===== config.mk =====
export PLATFORM = ihp-sg13g2
export DESIGN_NAME = fir_mac_scheduler
export DESIGN_NICKNAME = d
export VERILOG_FILES = /design/src/rtl/fir_pkg.sv /design/src/rtl/fir_mac_unit.sv /design/src/rtl/fir_mac_scheduler.sv
export SDC_FILE = /design/constraint.sdc
export NUM_CORES = 1
export LEC_CHECK = 0
export ABC_AREA = 1
export BUFFER_PORTS_ARGS = -buffer_cell sg13g2_buf_2
export CORE_MARGIN = 22
export CORE_UTILIZATION = 53
export DETAILED_ROUTE_END_ITERATION = 6
export HOLD_SLACK_MARGIN = 0.06
export PLACE_DENSITY = 0.71
export SYNTH_ARGS = -nofsm -noshare
export SYNTH_HDL_FRONTEND = slang
export SYNTH_HIERARCHICAL = 1
export SYNTH_SLANG_ARGS = --single-unit

===== constraint.sdc =====
create_clock -name CLK -period 4.5 [get_ports CLK]
set_clock_uncertainty 0.2 [all_clocks]
set_input_delay 0.45 -clock CLK [delete_from_list [all_inputs] [get_ports CLK]]
set_output_delay 0.45 -clock CLK [all_outputs]
set_load 0.1 [all_outputs]

===== src/rtl/fir_pkg.sv =====
// Shared widths, state encoding and helpers for the time-multiplexed FIR MAC scheduler.
package fir_pkg;

  // Ceiling log2. Never returns 0, so the result can always size an index.
  function automatic int unsigned clog2(input int unsigned n);
    int unsigned r;
    r = 1;
    while ((64'd1 << r) < 64'(n)) r++;
    return r;
  endfunction

  localparam int unsigned NoCoeffDef   = 8;
  localparam int unsigned WI1Def       = 4;
  localparam int unsigned WF1Def       = 5;
  localparam int unsigned WICDef       = 4;
  localparam int unsigned WFCDef       = 5;
  localparam int unsigned FiltOrderDef = 4;

  localparam int unsigned SampleW = WI1Def + WF1Def;
  localparam int unsigned CoeffW  = WICDef + WFCDef;
  localparam int unsigned ProdW   = SampleW + CoeffW;
  // One extra bit above the output width exposes overflow as a sign mismatch.
  localparam int unsigned AccW    = WI1Def + WICDef + FiltOrderDef + WF1Def + WFCDef + 1;
  localparam int unsigned TapW    = clog2(NoCoeffDef);

  typedef enum logic [0:0] {
    StIdle = 1'b0,
    StMac  = 1'b1
  } fir_state_e;

endpackage


===== src/rtl/fir_mac_unit.sv =====
// Shared multiply-accumulate: registered accumulator with clear, add enable and sticky overflow.
module fir_mac_unit import fir_pkg::*; #(
  parameter int unsigned ProdWidth = ProdW,
  parameter int unsigned AccWidth  = AccW
) (
  input  logic                        clk_i,
  input  logic                        rst_ni,
  input  logic                        clr_i,
  input  logic                        en_i,
  input  logic signed [ProdWidth-1:0] prod_i,
  output logic        [AccWidth-2:0]  res_o,
  output logic                        ovf_o
);

  logic signed [AccWidth-1:0] acc_q, acc_d, sum;
  logic                       ovf_q, ovf_d, step_ovf;

  assign sum      = acc_q + AccWidth'(prod_i);
  assign step_ovf = sum[AccWidth-1] ^ sum[AccWidth-2];
  // Result and flag already include the product being added this cycle.
  assign res_o    = sum[AccWidth-2:0];
  assign ovf_o    = ovf_q | step_ovf;

  // Next accumulator value: clear wins over accumulate.
  always_comb begin
    acc_d = acc_q;
    ovf_d = ovf_q;
    if (clr_i) begin
      acc_d = '0;
      ovf_d = 1'b0;
    end else if (en_i) begin
      acc_d = sum;
      ovf_d = ovf_q | step_ovf;
    end
  end

  // Accumulator and sticky overflow registers, synchronous reset.
  always_ff @(posedge clk_i) begin
    if (!rst_ni) begin
      acc_q <= '0;
      ovf_q <= 1'b0;
    end else begin
      acc_q <= acc_d;
      ovf_q <= ovf_d;
    end
  end

endmodule


===== src/rtl/fir_mac_scheduler.sv =====
// FIR controller: owns delay line, coefficient bank and the IDLE/MAC sequencer around one MAC.
module fir_mac_scheduler import fir_pkg::*; #(
  parameter int unsigned No_coeff   = NoCoeffDef,
  parameter int unsigned WI1        = WI1Def,
  parameter int unsigned WF1        = WF1Def,
  parameter int unsigned WIC        = WICDef,
  parameter int unsigned WFC        = WFCDef,
  parameter int unsigned Filt_order = FiltOrderDef,
  parameter int unsigned WIO        = WI1 + WIC + Filt_order,
  parameter int unsigned WFO        = WF1 + WFC
) (
  input  logic                          CLK,
  input  logic                          RESET,
  input  logic                          coeff_wr_en,
  input  logic [clog2(No_coeff)-1:0]    coeff_wr_addr,
  input  logic [WIC+WFC-1:0]            coeff_wr_data,
  output logic                          coeff_wr_ready,
  input  logic                          in_valid,
  output logic                          in_ready,
  input  logic [WI1+WF1-1:0]            input_sample,
  output logic                          out_valid,
  output logic [WIO+WFO-1:0]            Filt_Out,
  output logic                          overFlow,
  output logic                          busy
);

  localparam int unsigned SW = WI1 + WF1;
  localparam int unsigned CW = WIC + WFC;
  localparam int unsigned PW = SW + CW;
  localparam int unsigned OW = WIO + WFO;
  localparam int unsigned TW = clog2(No_coeff);
  localparam logic [TW-1:0] LastTap = TW'(No_coeff - 1);

  fir_state_e           state_q, state_d;
  logic [TW-1:0]        tap_q, tap_d;
  logic signed [SW-1:0] x_q [No_coeff];
  logic signed [CW-1:0] c_q [No_coeff];
  logic [OW-1:0]        filt_q;
  logic                 ovf_q, valid_q;
  logic                 accept, last, mac_clr, mac_en, wr_ok;
  logic signed [PW-1:0] prod;
  logic [OW-1:0]        mac_res;
  logic                 mac_ovf;

  assign in_ready       = (state_q == StIdle);
  assign coeff_wr_ready = (state_q == StIdle);
  assign busy           = (state_q == StMac);
  assign out_valid      = valid_q;
  assign Filt_Out       = filt_q;
  assign overFlow       = ovf_q;

  // Out-of-range taps only exist when No_coeff is not a power of two.
  assign wr_ok = coeff_wr_en && coeff_wr_ready && (32'(coeff_wr_addr) < No_coeff);
  assign prod  = PW'(x_q[tap_q]) * PW'(c_q[tap_q]);

  // Sequencer: accept a sample in IDLE, then one MAC per tap.
  always_comb begin
    state_d = state_q;
    tap_d   = tap_q;
    accept  = 1'b0;
    last    = 1'b0;
    mac_clr = 1'b0;
    mac_en  = 1'b0;
    unique case (state_q)
      StIdle: begin
        if (in_valid) begin
          accept  = 1'b1;
          mac_clr = 1'b1;
          tap_d   = '0;
          state_d = StMac;
        end
      end
      StMac: begin
        mac_en = 1'b1;
        tap_d  = tap_q + TW'(1);
        if (tap_q == LastTap) begin
          last    = 1'b1;
          tap_d   = '0;
          state_d = StIdle;
        end
      end
      default: state_d = StIdle;
    endcase
  end

  // FSM state and tap counter.
  always_ff @(posedge CLK) begin
    if (!RESET) begin
      state_q <= StIdle;
      tap_q   <= '0;
    end else begin
      state_q <= state_d;
      tap_q   <= tap_d;
    end
  end

  // Delay line shifts on accept; coefficient bank takes port writes only while idle.
  always_ff @(posedge CLK) begin
    if (!RESET) begin
      for (int i = 0; i < int'(No_coeff); i++) begin
        x_q[i] <= '0;
        c_q[i] <= '0;
      end
    end else begin
      if (accept) begin
        x_q[0] <= input_sample;
        for (int i = 1; i < int'(No_coeff); i++) x_q[i] <= x_q[i-1];
      end
      if (wr_ok) c_q[coeff_wr_addr] <= coeff_wr_data;
    end
  end

  // Result registers: capture the final sum on the last tap, pulse out_valid once.
  always_ff @(posedge CLK) begin
    if (!RESET) begin
      filt_q  <= '0;
      ovf_q   <= 1'b0;
      valid_q <= 1'b0;
    end else begin
      valid_q <= last;
      if (last) begin
        filt_q <= mac_res;
        ovf_q  <= mac_ovf;
      end
    end
  end

  fir_mac_unit #(
    .ProdWidth (PW),
    .AccWidth  (OW + 1)
  ) u_mac (
    .clk_i  (CLK),
    .rst_ni (RESET),
    .clr_i  (mac_clr),
    .en_i   (mac_en),
    .prod_i (prod),
    .res_o  (mac_res),
    .ovf_o  (mac_ovf)
  );

endmodule

# After elaboration in Yosys (flattened, before gate mapping)
# Memories as Yosys holds them, arrays and structs flattened. A register that Yosys moved wholly into a read port is not among the register bits.
# Index checks and enable logic that the tools add are counted.
classes:
  n_addsub: 2
  n_mul: 1
  n_eq_ne: 2
  mux: 32
  bitwise_logic: 12
  reduce_logical: 3
op_table:
  columns: ["cell", "count"]
  rows:
  - ["2-to-1 mux 9 bit", 9]
  - ["adder 23 x 18 -> 23 bit", 1]
  - ["2-to-1 mux 3 bit", 7]
  - ["multiplier 9 x 9 -> 18 bit", 1]
  - ["2-to-1 mux 1 bit", 14]
  - ["bitwise OR 1 bit", 9]
  - ["OR reduction 9 bit", 1]
  - ["one-hot mux 3 bit (2 select lines)", 1]
  - ["adder 3 x 1 -> 3 bit (second input constant)", 1]
  - ["== test 3 bit (second input constant)", 1]
  - ["!= test 2 x 1 -> 1 bit (second input constant)", 1]
  - ["NOT 1 bit", 2]
  - ["one-hot mux 1 bit (2 select lines)", 1]
  - ["OR reduction 2 bit", 1]
  - ["logical AND 1 bit", 1]
  - ["XOR 1 bit", 1]
totals:
  regBits: 52
  ramBits: 144
  inputBits: 25
  elab_cells: 61
  mem_count: 2
memory_table:
  columns: ["name", "depth", "width", "rd", "rd_ports_with_merged_regs", "write_ports", "line", "source"]
  rows:
  - ["c_q", 8, 9, 1, 1, 8, "fir_mac_scheduler.sv:37", "logic signed [CW-1:0] c_q [No_coeff];"]
  - ["x_q", 8, 9, 8, 1, 8, "fir_mac_scheduler.sv:36", "logic signed [SW-1:0] x_q [No_coeff];"]

# Longest topological paths before layout
# Gate-level depths: netlist (run 1).
depth:
  depth_word: 7
  depth_mapped: 55
  depth_no_buf: 53

# Hierarchy
# Netlist (run 1), hierarchy kept.
by_module_without_submodules:
  columns: ["mod", "instances", "cells_per_inst", "area_per_inst_um2", "seq_area_each_um2"]
  rows:
  - ["fir_mac_scheduler", 1, 1665, 21732.7, 8573.0]
  - ["fir_mac_unit", 1, 310, 3666.9, 1175.7]

# Worst setup path after synthesis (run 1)
# OpenSTA, ideal clock, no wires.
synth_path:
  kind: "reg2reg"
  startpoint: "register (tool-made name)"
  endpoint: "register ovf_q (netlist: overFlow)"
  arrival_time_ps: 3761
  required_ps: 4177
  path_slack_ps: 416
  path_stages_with_launch: 45
  n_path_buf: 6
  period_less_slack_ps: 4084
  cell_sequence: "dfrbpq_1 -> buf_16 -> inv_16 -> buf_16 -> buf_8 -> nand2b_2 -> nand3_1 -> o21ai_1 -> nand2b_1 -> o21ai_1 -> buf_4 -> nor2_2 -> nand3_1 -> nand2b_1 -> buf_8 -> xnor2_1 -> xor2_1 -> xor2_1 -> [... 9 more ...] -> nand2_2 -> nand2_2 -> nor2b_1 -> nor2b_1 -> buf_8 -> xor2_1 -> inv_1 -> nor2_1 -> a221oi_1 -> nand2_2 -> nand3_1 -> nand2_2 -> xnor2_1 -> nand2_1 -> nor2b_2 -> inv_1 -> nand2_1 -> o21ai_1"
synth_rtl:
  columns: ["item", "line", "source"]
  rows:
  - ["end signal, assigned", "fir_mac_scheduler.sv:123", "ovf_q <= mac_ovf;"]
  - ["end, declared", "fir_mac_scheduler.sv:39", "logic ovf_q, valid_q;"]

==> run metrics, run 1 <==
crit path max fanout=8; Final Cell Area=0.0304 sq mm; area leader, netlist=dfrbpq_1; die height=roughly 260 um; chip width=~260 um; top cell type's share of synthesized area=a little under two fifths; Post-DP Area=around 0.028 sq mm; CP max stage cell=dfrbpq_2; Max Clk Rate=about 220 MHz; row count=57; final WL=between 40000 and 50000 um; share of layout cells above drive strength 1=13.0%; Slew Limit Fails=0; sequential share of the synthesized area=approximately two fifths; largest net degree at the start of global routing=17; most numerous cell on the critical path=nand2_2; slowest cell delay on critical path=between 200 and 250 ps; GPL Wtd Cong=roughly 0.49; pins over their fanout limit=1; H-tree depth=5; RSZ-0062 raised after global routing=yes; TritonRoute pass-1 iters=4; Yosys reg bits=199; via count=~13000; total gr overflow=0; Layout area overhead=19.6%; Port Buffers=51; Hold WS=roughly 83 ps; setup violators final=2; synth unique cells=35; status=finished with violations; worst vdd ir=about 0.0044 V; Well-Tap Cells=0; # Max-Cap Violations=0; Synth area leaders=dfrbpq_1, nand2_1, o21ai_1; fin util=around 65%; synthesized area=0.0254 sq mm; Slew @ Worst Pin=624 ps; total track usage=a little under a tenth; PwrDens=between 100 and 150 mW/mm^2; Post-synth top cells=nand2_1, o21ai_1, inv_1; Top FF cell, synth=dfrbpq_1; clk slew on worst S/H paths=about 30 ps; R2R Setup Slk=-130 ps; hold path depth=2; crit path DAT=~4700 ps; drt initial violations=approximately 660; Tmin final=4630 ps; CTS sink cnt=just under 200; Mapped Cells=about 2000; Metal3 wire len=20600 um; Metal4 routed WL=between 1500 and 2000 um; CTS buffer count=49; Fillers=~2600; pre-CTS WS=-152 ps; CTS root buffer=buf_8; Final WS setup=-130 ps; final net count=around 2500; Critical Path Start Type=flip-flop; antenna violations before repair=0; most common cell in the netlist=nand2_1; I/O pins=52; Clock Latency Late Sink=390 ps; CTS tree=done; Initial Util=between 50% and 60%; vias in the first global route=roughly 13000; die area=approximately 0.069 sq mm; Syn Area/Cell=around 13 sq um; Metal2 wire length=about 25000 um; CP required=around 4500 ps; static leakage=about 1200 nW; Fin. Hold Viols=0; DP HPWL=around 36000 um; antenna-violating nets left=0; core box area=between 0.04 and 0.05 sq mm; Ant. Diodes=0; placed cell count=2296; DR DRC count=0; CTS max path bufs=3; routed len/inst=slightly below 20 um; Hold Path Class=flip-flop to flip-flop; Slew HR=75.1%; Final Cycle Share=103%; first-pass GRT wire length=approximately 76000 um; Non-Filler Instances=about 2400; Worst Setup End Kind=flip-flop; Reg2Reg Depth=44; YS warnings=4; critical path class=flip-flop to flip-flop; vias per cell=5.34; violated checks=fanout limit, setup timing
-- final timing paths --
check,start,endpoint
worst max-delay path,flip-flop,overFlow
worst min-delay path,x_q[5][6],x_q[6][6]
worst max register to register,flip-flop,overFlow
worst min register to register,x_q[5][6],x_q[6][6]
-- where the power goes --
| part | internal (W) | total [W] | switching (W) |
|---|---|---|---|
| sequential | 0.00243 | 0.00245 | 0.0000155 |
| combinational | 0.000115 | 0.000320 | 0.000205 |
| clock | 0.00106 | 0.00163 | 0.000571 |
-- sequential cells by signal, indices dropped and copies added (netlist names), named ones only --
register	count
c_q	72
x_q	72
u_mac/acc_q	23
Filt_Out	22
tap_q	3
busy	1
out_valid	1
overFlow	1
u_mac/ovf_q	1
-- per-stage QoR --
step / power, W / TNS, ps
finish: 0.00440 / -239
CTS: 0.00440 / 0
global route: 0.00454 / -3730
global placement: 0.00275 / 0
detailed placement: 0.00275 / -199
floorplan: 0.00268 / 0
-- routing by layer --
layer   vias up  global-route usage, %  share of wire (%)
Metal1     7030                      -                  -
Metal2     5672                   22.3                 53
Metal3      328                   14.4                 43
Metal4        6                  0.163                3.8
Metal5        -                      0              0.094
-- logic make-up after synthesis --
family	count (synthesis)	share of synthesized area, %
and+or+nand+nor	945	29.8
AOI/OAI and AO/OA	337	12.5
xor gates and xnor gates	163	9.32
other	2	0.0571
buffers and inverters	329	9.95
DFF	199	38.4
-- cell type report --
type	count	area (sq um)	share of cell area, %
Tie cell	199	1440	4.75
Clock inverter	7	38.1	0.125
Timing Repair Buffer	308	2850	9.38
Multi-Input combinational cell	1445	13400	44.3
Inverter	233	1350	4.45
Sequential cell	199	9750	32.1
Clock buffer	49	1500	4.95
-- critical path, delay by kind of cell (launching register included) --
kind,cells,cell delay (ps)
xor gates and xnor gates,10,1450
DFF,1,210
buffers and inverters,9,640
and+or+nand+nor,24,1930
AOI/OAI and AO/OA,1,50
-- repair_timing --
action	CTS	global route
setup endpoints to repair	3	19
endpoints found under the hold margin	9	0
resized for setup	28	96
pin swaps	22	67
setup buffers	31	48
hold buffers	9	0
gates cloned	0	0
-- cell usage in the layout (no fill, tap or decap), types with 86 or more instances in the layout --
cell type / count
nor2_1: 98
inv_1: 223
buf_1: 199
dfrbpq_1: 197
nand2_2: 96
nand3_1: 103
o21ai_1: 228
nand2_1: 463
xnor2_1: 86
tiehi: 199
Power figures use the tool's default switching activity.
==> run 2: changes to the inputs <==
- ABC_AREA: 1 -> 0
- CELL_PAD_IN_SITES_DETAIL_PLACEMENT: not set -> 1
- CELL_PAD_IN_SITES_GLOBAL_PLACEMENT: not set -> 2
- CORE_UTILIZATION: 53 -> 42
- PLACE_DENSITY: 0.71 -> not set
- PLACE_DENSITY_LB_ADDON: not set -> 0.1
==> run metrics, run 2 <==
Fin. Hold Viols=0 (unchanged); YS warnings=4 (unchanged); Final WS setup=-567 ps (was -130 ps); reg2reg end=u_mac/ovf_q (was overFlow); violated checks=fanout limit, setup timing (unchanged); placed cell count=2764 (was 2296); share of layout cells above drive strength 1=10.1% (was 13.0%); static leakage=1800 nW (was 1190 nW); antenna-violating nets left=0 (unchanged); hold path depth=2 (unchanged); Slew Limit Fails=0 (unchanged); Max Clk Rate=197 MHz (was 216 MHz); Metal4 routed WL=1670 um (was 1800 um); RSZ-0062 raised after global routing=yes (unchanged); R2R Setup Slk=-570 ps (was -130 ps); TritonRoute pass-1 iters=4 (unchanged); Non-Filler Instances=2973 (was 2440); Syn Area/Cell=14.0 sq um (was 12.9 sq um); CTS root buffer=buf_8 (unchanged); antenna violations before repair=0 (unchanged); die area=0.0935 sq mm (was 0.0691 sq mm); total gr overflow=0 (unchanged); CTS buffer count=49 (unchanged); Hold Crit Start=c_q[0][8] (was x_q[5][6]); CP required=4570 ps (was 4540 ps); most numerous cell on the critical path=buf_1 (was nand2_2); synth unique cells=42 (was 35); routed len/inst=23.3 um (was 19.6 um); Metal2 wire length=40600 um (was 25400 um); largest net degree at the start of global routing=17 (unchanged); CTS tree=done (unchanged); crit path DAT=5140 ps (was 4670 ps); H-tree depth=5 (unchanged); first-pass GRT wire length=110000 um (was 76300 um); critical path class=flip-flop to flip-flop (unchanged); CTS sink cnt=199 (unchanged); register area=0.00975 sq mm (unchanged); final net count=2992 (was 2460); via count=16327 (was 13036); row count=69 (was 57); PwrDens=121 mW/mm^2 (was 145 mW/mm^2); I/O pins=52 (unchanged); CP max stage cell=mux4_1 (was dfrbpq_2); CTS max path bufs=3 (unchanged); crit path max fanout=8 (unchanged); die height=306 um (was 263 um); commonest non-fill, non-tap cell in the layout=buf_1 (was nand2_1); area occupied by multi-input gates=0.0169 sq mm (was 0.0134 sq mm); Post-synth top cells=nand2_1, dfrbpq_1, o21ai_1 (was nand2_1, o21ai_1, inv_1); Layout area overhead=29.9% (was 19.6%); core box area=0.0682 sq mm (was 0.0471 sq mm); Clock Latency Late Sink=390 ps (about the same); Port Buffers=51 (unchanged); Well-Tap Cells=0 (unchanged); Ant. Diodes=0 (unchanged); Synth area leaders=dfrbpq_1, nand2_1, xnor2_1 (was dfrbpq_1, nand2_1, o21ai_1); worst vdd ir=0.00386 V (was 0.00441 V); Worst Setup End Kind=flip-flop (unchanged); Slew HR=71.2% (was 75.1%); Critical Path Start Type=flip-flop (unchanged); pins over their fanout limit=1 (unchanged); top cell type's share of synthesized area=33.9% (was 38.4%); GPL Wtd Cong=0.479 (was 0.491); Metal3 wire len=26900 um (was 20600 um); Mapped Cells=2048 (was 1975); Top FF cell, synth=dfrbpq_1 (unchanged); Hold Crit Endpoint=c_q[0][8] (was x_q[6][6]); clk slew on worst S/H paths=30 ps (about the same); final WL=69200 um (was 47900 um); DR DRC count=0 (unchanged); # Max-Cap Violations=0 (unchanged); status=finished with violations (unchanged); commonest cells after routing, fill and taps aside=buf_1, nand2_1, tiehi (was nand2_1, o21ai_1, inv_1); Slew @ Worst Pin=723 ps (was 624 ps); Final Cycle Share=113% (was 103%); area leader, netlist=dfrbpq_1 (unchanged); largest registers=c_q (72), x_q (72), u_mac/acc_q (23) (unchanged); vias per cell=5.49 (was 5.34); vias in the first global route=16991 (was 12823); Fillers=5019 (was 2554); slowest cell delay on critical path=280 ps (was 210 ps); Initial Util=42.2% (was 54.0%); Yosys reg bits=199 (unchanged); total track usage=9.65% (was 9.01%); most common cell in the netlist=nand2_1 (unchanged); Reg2Reg Depth=35 (was 44); chip width=306 um (was 263 um); DP HPWL=54100 um (was 36100 um); Hold WS=103 ps (was 82.6 ps); sequential share of the synthesized area=33.9% (was 38.4%); Hold Path Class=flip-flop to flip-flop (unchanged); synthesized area=0.0288 sq mm (was 0.0254 sq mm); setup violators final=31 (was 2); Tmin final=5070 ps (was 4630 ps); drt initial violations=757 (was 656)
-- run 2: repair_timing --
action	CTS	global route
endpoints found under the hold margin	58	0
cloned	0	0
setup endpoints to repair	21	35
resized for setup	69	36
hold buffers	18	0
pin swaps	80	90
setup buffers	100	45
-- run 2: kinds of logic after synthesis --
kind of cell | after synthesis | share of synthesized area [%]
AO/OA/AOI/OAI | 430 | 14.7
XOR/XNOR | 193 | 9.74
buffers and inverters | 254 | 8.50
flip-flops | 199 | 33.9
multiplexers | 93 | 8.16
other | 2 | 0.0505
AND/OR/NAND/NOR | 877 | 24.9
-- run 2: power by group --
group | internal, W | total [W] | switching [W]
combinational | 0.000193 | 0.000439 | 0.000246
clock | 0.00106 | 0.00164 | 0.000572
sequential | 0.00243 | 0.00244 | 0.0000148
-- run 2: final cells by class --
type,instances,area share [%]
flip-flops and latches,199,26.1
inverters,41,0.612
clock inverters,7,0.102
tie cells,199,3.86
clock buffers,50,4.04
repair buffers,884,20.1
multi-input cells,1593,45.2
-- run 2: worst max path at each step --
stage	from	endpoint	slack, ps	depth (start not counted)
final	flip-flop	u_mac/ovf_q	-570	35
after global routing	flip-flop	overFlow	-900	34
after CTS	flip-flop	overFlow	-480	32
after detailed placement	flip-flop	overFlow	-570	38
after global placement	flip-flop	overFlow	-400	32
after floorplan	flip-flop	overFlow	-160	35
-- run 2: worst max-delay path, delay by kind of cell (launching register included) --
| family | cells | cell delay, ps |
|---|---|---|
| buf+inv | 9 | 830 |
| simple gates | 10 | 1210 |
| compound gates | 7 | 980 |
| mux | 2 | 430 |
| xor+xnor | 7 | 1030 |
| flops | 1 | 240 |
-- run 2: layer usage --
| metal | track usage [%] | vias up | part of all wire (%) |
|---|---|---|---|
| Metal5 | 0 | - | 0.0058 |
| Metal3 | 13.8 | 253 | 39 |
| Metal1 | - | 8695 | - |
| Metal4 | 0.179 | 2 | 2.4 |
| Metal2 | 26.0 | 7377 | 59 |
-- run 2: stage by stage --
stage                     total power (W)  worst slack, ps  setup TNS [ps]  util, %  area (sq um)
after floorplan                   0.00273             -164            -394        -         30300
after global placement            0.00285             -399           -4160     49.8         34000
after detailed placement          0.00286             -570           -7080     49.8         34000
after CTS                         0.00454             -476           -6290     54.1         36900
after global routing              0.00468             -897          -20610     54.8         37400
final                             0.00452             -567           -8840     54.8         37400
